File: src/rtl/isi_ms_sel_decoder.sv
// Receive-side decoder/checker for the ISI/MS B (18-elem) and C (6-elem) selection outputs.
// Latency: SV/ST sampled on qualified edge N, VB_dec/VC_dec/dec_vld/flags registered on qualified edge N+1.
// No backpressure: every clk_en sample is consumed; clk_en=0 freezes all state and holds outputs.
//
// Ports: clk, rst (async, active-high), clk_en (sample qualifier), chk_en (compare/count enable),
//   clr (sync clear, beats clk_en), VB_ref/VC_ref (encoder input codes), SVB/STB, SVC/STC (selection
//   and transition vectors), VB_dec/VC_dec/dec_vld (decoded codes), mis_b/mis_c/st_err (per-sample
//   error pulses), err_sticky, err_cnt, tcnt_b/tcnt_c (saturating statistics).
module isi_ms_sel_decoder #(
   parameter int REF_DLY = 2,
   parameter int ECNT_W  = 16,
   parameter int TCNT_W  = 20
) (
   input  logic                clk,
   input  logic                rst,
   input  logic                clk_en,
   input  logic                chk_en,
   input  logic                clr,
   input  logic signed [5:0]   VB_ref,
   input  logic signed [3:0]   VC_ref,
   input  logic [17:0]         SVB,
   input  logic [17:0]         STB,
   input  logic [5:0]          SVC,
   input  logic [5:0]          STC,
   output logic signed [5:0]   VB_dec,
   output logic signed [3:0]   VC_dec,
   output logic                dec_vld,
   output logic                mis_b,
   output logic                mis_c,
   output logic                st_err,
   output logic                err_sticky,
   output logic [ECNT_W-1:0]   err_cnt,
   output logic [TCNT_W-1:0]   tcnt_b,
   output logic [TCNT_W-1:0]   tcnt_c
);

   // Warm-up counter saturates at REF_DLY+1: that many samples must have been
   // captured before the reference tap holds the code matching the stage-1 SV.
   localparam int             WW   = $clog2(REF_DLY + 2);
   localparam logic [WW-1:0]  WARM = WW'(REF_DLY + 1);

   typedef struct packed {
      logic [17:0]              svb;
      logic [17:0]              stb;
      logic [17:0]              prev_b;
      logic [5:0]               svc;
      logic [5:0]               stc;
      logic [5:0]               prev_c;
      logic [REF_DLY-1:0][5:0]  dly_b;
      logic [REF_DLY-1:0][3:0]  dly_c;
      logic [5:0]               ref_b;
      logic [3:0]               ref_c;
      logic                     s1_vld;
      logic                     prev_vld;
      logic [WW-1:0]            wcnt;
      logic [5:0]               vb_dec;
      logic [3:0]               vc_dec;
      logic                     dec_vld;
      logic                     mis_b;
      logic                     mis_c;
      logic                     st_err;
      logic                     err_sticky;
      logic [ECNT_W-1:0]        err_cnt;
      logic [TCNT_W-1:0]        tcnt_b;
      logic [TCNT_W-1:0]        tcnt_c;
   } state_t;

   state_t q, d;

   logic [17:0]       xb;
   logic [5:0]        xc;
   logic [4:0]        pc_b, pc_bt;
   logic [2:0]        pc_c, pc_ct;
   logic [5:0]        dec_b;
   logic [3:0]        dec_c;
   logic              chk, mis_b_n, mis_c_n, st_n, any_err, tick;
   logic [TCNT_W:0]   tsum_b, tsum_c;

   // Element toggles since the previous sample; doubles as the expected ST vector.
   assign xb = q.svb ^ q.prev_b;
   assign xc = q.svc ^ q.prev_c;

   always_comb begin
      pc_b  = '0;
      pc_bt = '0;
      pc_c  = '0;
      pc_ct = '0;
      for (int i = 0; i < 18; i++) begin
         pc_b  = pc_b  + {4'd0, q.svb[i]};
         pc_bt = pc_bt + {4'd0, xb[i]};
      end
      for (int i = 0; i < 6; i++) begin
         pc_c  = pc_c  + {2'd0, q.svc[i]};
         pc_ct = pc_ct + {2'd0, xc[i]};
      end
   end

   assign dec_b   = {1'b0, pc_b} - 6'd9;
   assign dec_c   = {1'b0, pc_c} - 4'd3;
   assign chk     = (q.wcnt == WARM) & chk_en;
   assign mis_b_n = chk & (dec_b != q.ref_b);
   assign mis_c_n = chk & (dec_c != q.ref_c);
   // ST history is meaningless until one sample has been seen since rst/clr.
   assign st_n    = chk & q.prev_vld & ((q.stb != xb) | (q.stc != xc));
   assign any_err = mis_b_n | mis_c_n | st_n;
   assign tick    = chk & q.prev_vld;
   assign tsum_b  = {1'b0, q.tcnt_b} + {{(TCNT_W-4){1'b0}}, pc_bt};
   assign tsum_c  = {1'b0, q.tcnt_c} + {{(TCNT_W-2){1'b0}}, pc_ct};

   always_comb begin
      d         = q;
      d.dec_vld = 1'b0;
      d.mis_b   = 1'b0;
      d.mis_c   = 1'b0;
      d.st_err  = 1'b0;
      if (clr) begin
         d = '0;
      end else if (clk_en) begin
         // Stage 1: capture vectors; the oldest tap leaves the line alongside
         // its SV so both reach stage 2 together.
         d.svb    = SVB;
         d.stb    = STB;
         d.svc    = SVC;
         d.stc    = STC;
         d.ref_b  = q.dly_b[REF_DLY-1];
         d.ref_c  = q.dly_c[REF_DLY-1];
         for (int i = REF_DLY - 1; i >= 1; i--) begin
            d.dly_b[i] = q.dly_b[i-1];
            d.dly_c[i] = q.dly_c[i-1];
         end
         d.dly_b[0] = VB_ref;
         d.dly_c[0] = VC_ref;
         d.s1_vld   = 1'b1;
         if (q.wcnt != WARM) d.wcnt = q.wcnt + 1'b1;

         // Stage 2: decode and check the sample captured on the previous qualified edge.
         if (q.s1_vld) begin
            d.vb_dec  = dec_b;
            d.vc_dec  = dec_c;
            d.dec_vld = 1'b1;
            d.mis_b   = mis_b_n;
            d.mis_c   = mis_c_n;
            d.st_err  = st_n;
            if (any_err) begin
               d.err_sticky = 1'b1;
               if (q.err_cnt != '1) d.err_cnt = q.err_cnt + 1'b1;
            end
            if (tick) begin
               d.tcnt_b = tsum_b[TCNT_W] ? '1 : tsum_b[TCNT_W-1:0];
               d.tcnt_c = tsum_c[TCNT_W] ? '1 : tsum_c[TCNT_W-1:0];
            end
            // History tracks even when checking is disabled.
            d.prev_b   = q.svb;
            d.prev_c   = q.svc;
            d.prev_vld = 1'b1;
         end
      end
   end

   always_ff @(posedge clk or posedge rst) begin
      if (rst) q <= '0;
      else     q <= d;
   end

   assign VB_dec     = q.vb_dec;
   assign VC_dec     = q.vc_dec;
   assign dec_vld    = q.dec_vld;
   assign mis_b      = q.mis_b;
   assign mis_c      = q.mis_c;
   assign st_err     = q.st_err;
   assign err_sticky = q.err_sticky;
   assign err_cnt    = q.err_cnt;
   assign tcnt_b     = q.tcnt_b;
   assign tcnt_c     = q.tcnt_c;

endmodule

File: config.mk
export PLATFORM = asap7
export DESIGN_NAME = isi_ms_sel_decoder
export DESIGN_NICKNAME = d
export VERILOG_FILES = /design/src/rtl/isi_ms_sel_decoder.sv
export SDC_FILE = /design/constraint.sdc
export NUM_CORES = 1
export LEC_CHECK = 0
export ABC_AREA = 1
export BUFFER_PORTS_ARGS = -buffer_cell BUFx4_ASAP7_75t_R
export CORE_ASPECT_RATIO = 1.25
export CORE_UTILIZATION = 35
export CORNER = WC
export CTS_CLUSTER_SIZE = 10
export DETAILED_ROUTE_END_ITERATION = 10
export GPL_ROUTABILITY_DRIVEN = 0
export SYNTH_ARGS = -nofsm -noshare
export SYNTH_HDL_FRONTEND = slang
export SYNTH_SLANG_ARGS = --single-unit
export TNS_END_PERCENT = 10
File: constraint.sdc
# times in ps, capacitances in fF
create_clock -name clk -period 2600 [get_ports clk]
set_input_delay 260 -clock clk [delete_from_list [all_inputs] [get_ports clk]]
set_output_delay 260 -clock clk [all_outputs]
set_load 2 [all_outputs]
After elaboration in Yosys (flattened, before gate mapping)
Index checks and enable logic that the tools add are counted.
{"block": "classes", "add_sub_neg": 50, "eq_ne": 7, "n_mux": 12, "bitwise_logic": 10, "reduce_logical": 11}
{"operator": "$mux W177", "n": 2}
{"operator": "$add A5 B1 Y5", "n": 26}
{"operator": "$mux W71", "n": 1}
{"operator": "$mux W20", "n": 2}
{"operator": "$mux W40", "n": 1}
{"operator": "$add A20 B3 Y21", "n": 1}
{"operator": "$add A20 B5 Y21", "n": 1}
{"operator": "$add A3 B1 Y3", "n": 6}
{"operator": "$mux W18", "n": 1}
{"operator": "$ne A18 B18 Y1", "n": 1}
{"operator": "$xor A18 B18 Y18", "n": 1}
{"operator": "$mux W17", "n": 1}
{"operator": "$add A16 B1 Y16 const B", "n": 1}
{"operator": "$mux W16", "n": 1}
{"operator": "$ne A16 B16 Y1 const B", "n": 1}
{"operator": "$add A2 B1 Y3", "n": 4}
{"operator": "$ne A6 B6 Y1", "n": 2}
{"operator": "$reduce_bool A2 Y1", "n": 6}
{"operator": "$add A4 B1 Y5", "n": 2}
{"operator": "$add A1 B1 Y2", "n": 4}
{"operator": "$add A3 B1 Y4", "n": 2}
{"operator": "$mux W6", "n": 1}
{"operator": "$reduce_and A3 Y1", "n": 2}
{"operator": "$sub A5 B4 Y6 const B", "n": 1}
{"operator": "other kinds (12)", "n": 19}
{"block": "totals", "regBits": 177, "inputBits": 63, "output_inout_bits": 71, "wordCells": 115}

Longest topological paths before layout
{"block": "depth", "word_depth": 26, "ltp_mapped": 24, "mapped_depth_nobuf": 23}

Worst setup path after synthesis
No wires, ideal clock.
{"block": "synth_path", "path_kind": "register -> register", "start": "register q[165] (netlist bit)", "end": "register q (netlist bit err_cnt[4])", "setup_time_ps": 36.1, "t_arrival_ps": 1150.6, "required_time_ps": 2563.9, "path_slack_ps": 1413.3, "path_stages_with_launch": 23, "path_buffers": 1, "synth_period_minus_slack_ps": 1186.7, "path_cell_list": "DFFASRHQNx1 > INVx1 > FAx1 > INVx1 > FAx1 > FAx1 > INVx1 > FAx1 > INVx1 > FAx1 > INVx1 > FAx1 > FAx1 > FAx1 > XNOR2x2 > NOR2x1 > OAI21x1 > INVx1 > AOI21x1 > OAI21x1 > BUFx3 > OAI21x1 > NAND2x2"}
{"block": "synth_between", "elab_chain_len": 19, "elab_cells_between_ends": 23, "classes_between": "add/sub: 13; eq/ne: 2; bitwise: 6; reduce/logical: 2"}
{"element": "start: declaration", "line_no": "68", "text": "state_t q, d;"}
{"element": "start signal: assignment", "line_no": "161", "text": "if (rst) q <= '0;"}
{"element": "start signal: assignment", "line_no": "162", "text": "else q <= d;"}
{"element": "$add A5 B1 Y5 (12 in series)", "line_no": "89", "text": "pc_b = pc_b + {4'd0, q.svb[i]};"}
{"element": "$sub A5 B4 Y6", "line_no": "98", "text": "assign dec_b = {1'b0, pc_b} - 6'd9;"}
{"element": "$ne A6 B6 Y1", "line_no": "101", "text": "assign mis_b_n = chk & (dec_b != q.ref_b);"}
{"element": "$and A1 B1 Y1", "line_no": "101"}
{"element": "$or A1 B1 Y1", "line_no": "105", "text": "assign any_err = mis_b_n | mis_c_n | st_n;"}
{"element": "$or A1 B1 Y1 (*)", "line_no": "105"}
{"element": "$reduce_bool A2 Y1 (no source line) (*)"}
{"element": "$reduce_and A4 Y1 (no source line) (*)"}
Mark *: on every way between the ends. The rest lies on a longest branch, timed or not.
A chain may end at the register's enable or synchronous reset.

Final worst setup path
{"block": "layout_path", "start": "register q[165] (netlist bit)", "end": "register q (netlist bit err_cnt[9])"}
The elaborated chain is that of the path after synthesis.

==> metrics list <==
- Global routing consumed, over all layers together, 7.54% of the routing resources.
- After detailed routing, the number of remaining DRC violations is 0.
- The number of global-route vias before repair came to 9490.
- Max-cap violations in this run came to 0.
- Setup repair after global routing left no endpoint under its margin.
* Die area: 556 µm²
- Post_cts resized: 0
* Worst-case clock buffer depth: 2
- Clock buffer count from CTS: 17
- Synthesis instantiated 42 different standard cells from the library.
* Routed Wire Length: 3.34 mm
- In this run the static leakage power is 1970 nW.
* Count of final setup violators: 0
- IO Count: about 130
- After synthesis the netlist holds a flip-flop and latch count of 175.
* Biggest fanout along the worst timing path: 16
- DRT Pass-1 Iters: 4
- Aggregate global routing overflow: 0
- Per-cell routed wire length: ~2.2 µm
* Fill cell total of the finished layout: 2277
* Worst slew margin: 17.9%
- Worst IR Drop VDD: 0.495 mV
* M2 Wirelength: 1.32 mm
* Arrival time reported for the critical path endpoint: 1398 ps
- In this run the core area contains a little under 90 standard-cell rows.
- The final layout contains 1451 nets.
- Share of flip-flops with an asynchronous set or reset: 100%
- CTS built an H-tree with a depth of 4.
- Critical R2R Launch: q[165]$_DFFE_PP0P_
* Number of synthesis warnings: 1
- The final max-slew violation count was 0.
* Initial drt markers: between 150 and 200
- Effective utilization at floorplan: 35.6%
- The first global-routing pass estimated roughly 5.2 mm of wire.
- The worst path needs 1321 ps of the cycle, external delays included.
- Final worst slack: ~1300 ps
- Post-route cell area: 188 µm²
- Post-Synthesis Cells: 1131
- The worst hold path begins at tcnt_b[0]$_DFFE_PP0P_.
- Count of input and output buffers: 133
* Worst setup path startpoint: q[165]$_DFFE_PP0P_
- Summing over every cut layer, the via total after detailed routing is 10100.
* Area growth syn-to-layout: 15.4%
- The floorplan step set the die width to 21.3 µm.
- Final critical-path share of the clock period: 50.8%
- Postcts setup bufs: 0
- Average cell area after synthesis: ~0.14 µm²
- Once placement finished, the instance area stood at 181 µm².
* DPL Wire Length: 2.56 mm
* Diode insertion count for antenna repair: 0
- After routing, the total negative slack on setup checks comes to 0 ps.
- INVx1 is the most common cell in the netlist.
- The share of synthesized area in the top cell type comes to 40.8%.
- The design draws 0.000178 W.
- TritonCTS built the clock tree.
* Path category of the worst min-delay check: reg -> reg
- Clock tree synthesis found a total of 175 sinks.
- Largest clock skew in the final design: 11.9 ps
- In this run the remaining antenna-violating nets after routing total 0.
- Vertical extent of the die: 26.1 µm
- Of all cell types, the one taking the most synthesized area is DFFASRHQNx1.
* Power density cells: 950 nW/µm²
- Using the TritonRoute via totals, the vias-per-cell ratio works out to 6.53.
- The mapped netlist covers between 150 and 200 µm².
- Entering global routing, the biggest net connects between 70 and 80 pins.
- Launching element type of the critical path: register
- Hold Buf Count CTS: 0
* Slew of the pin with the lowest slew margin: 263 ps
- Clock-pin slew on the worst setup and hold paths: 20 ps
* Achievable Freq: between 700 and 800 MHz
* Core Area: 457 µm²
- At the placement stage, the worst setup path has a slack of 1281 ps.
- Root buf cell: BUFx8
- Clk Latency, worst-skew pair: 118 ps
- Dominant synthesized flop cell: DFFASRHQNx1
- Top post-synthesis cells by area: DFFASRHQNx1, AO22x1, XOR2x2
- The critical path is of the reg -> reg type.
- Total length of routed M4 wires: about 220 µm
* Wire length on M3: 1.70 mm
- Of the cells placed in the final design, the portion with a size suffix greater than 1 is 24.3%.
* Outcome: complete, no violations
- Final hold slack: 84.5 ps
- Hold Violations, Final: 0
- Summing the sequential cell areas from Yosys gives about 41% of the chip area.
- Endpoint class of the critical path: register
- Critical path data required time: 2677 ps
* Most numerous cell types in the synthesized netlist: INVx1, DFFASRHQNx1, BUFx2, AO22x1, NAND2x1
-- worst max-delay path: stages, from the launching register on --
cell and delay, ps:
DFFASRHQNx1 107, INVx1 41, FAx1 82, INVx1 29, FAx1 101, FAx1 109, INVx1 30, FAx1 71
INVx1 30, FAx1 83, INVx1 30, FAx1 37, FAx1 74, FAx1 102, XNOR2x2 56, NOR2x1 20
OAI21x1 18, OAI21x1 30, AOI21x1 23, BUFx2 133, NAND3x1 46, NAND2x2 24
-- layout by cell type (no fill, tap or decap), types with 3 or more instances in the layout --
cell,count
INVx1,213
DFFASRHQNx1,175
TIEHIx1,175
BUFx4,133
AO22x1,84
NAND2x1,83
OAI21x1,70
NOR2x1,64
XOR2x2,63
AOI21x1,35
OAI22x1,32
FAx1,31
AND3x1,22
AND2x2,18
NAND2x2,17
BUFx16f,16
AO21x1,15
XNOR2x2,14
NAND3x1,12
BUFx2,11
INVx2,10
NAND3x2,10
OA21x2,7
NOR2x2,6
AND4x1,6
INVx3,5
OR3x1,5
OR2x2,5
BUFx8,4
NOR3x1,3
OR4x1,3
-- per-stage QoR --
step / utilization, % / cells
after floorplan: - / 1305
after global placement: 39.6 / 1514
after detailed placement: 39.6 / 1514
after CTS: 41.1 / 1543
after global routing: 41.1 / 1543
final: 41.1 / 1543
-- where the power goes --
group / leakage (nW) / switching (W) / internal, W
Sequential: 333 / 0.00000319 / 0.0000422
Combinational: 1500 / 0.0000350 / 0.0000309
Clock: 139 / 0.0000250 / 0.0000402
Total: 1970 / 0.0000632 / 0.000113
-- registers in the layout, summed over array words and instances, names as in the netlist --
name        count
st_err          1
q             106
err_sticky      1
err_cnt        16
VC_dec          3
VB_dec          5
mis_c           1
dec_vld         1
tcnt_c         20
tcnt_b         20
mis_b           1
-- cell type report --
type	instances	area [µm²]	share of cell area [%]
sequential	175	66.3	35.3
inverter	226	10.2	5.44
clock inverter	5	0.379	0.202
multi-input combinational	618	77.3	41.2
clock buffer	24	6.25	3.33
timing repair buffer	144	14.5	7.71
tie	175	7.65	4.08
tap	176	5.13	2.73
-- logic make-up (layout without fill, tap and decap cells) --
kind of cell | Yosys count | count (layout) | synth area share (%)
adder cells (fa/ha/maj) | 31 | 31 | 3.89
XOR/XNOR | 78 | 78 | 7.70
AND/OR/NAND/NOR | 259 | 259 | 17.0
AO/OA/AOI/OAI | 250 | 250 | 18.9
flip-flops | 175 | 175 | 40.8
other | 1 | 175 | 0.0269
buffers and inverters | 337 | 399 | 11.7
-- final timing paths --
kind,slack (ps),depth (start not counted),end
setup / recovery,1279,21,err_cnt[9]$_DFFE_PP0P_
hold / removal,85,1,tcnt_b[0]$_DFFE_PP0P_
setup reg to reg,1279,21,err_cnt[9]$_DFFE_PP0P_
hold reg to reg,85,1,tcnt_b[0]$_DFFE_PP0P_
max in group asynchronous,2203,3,q[173]$_DFFE_PP0P_
min in group asynchronous,181,2,err_cnt[7]$_DFFE_PP0P_
-- per-layer routing --
metal	GRT usage, %	share of wire (%)
M2	17.2	39
M3	15.5	51
M6	0	0
M5	2.32	3.1
M7	0	0
M4	1.76	6.4
Power figures use the tool's default switching activity.
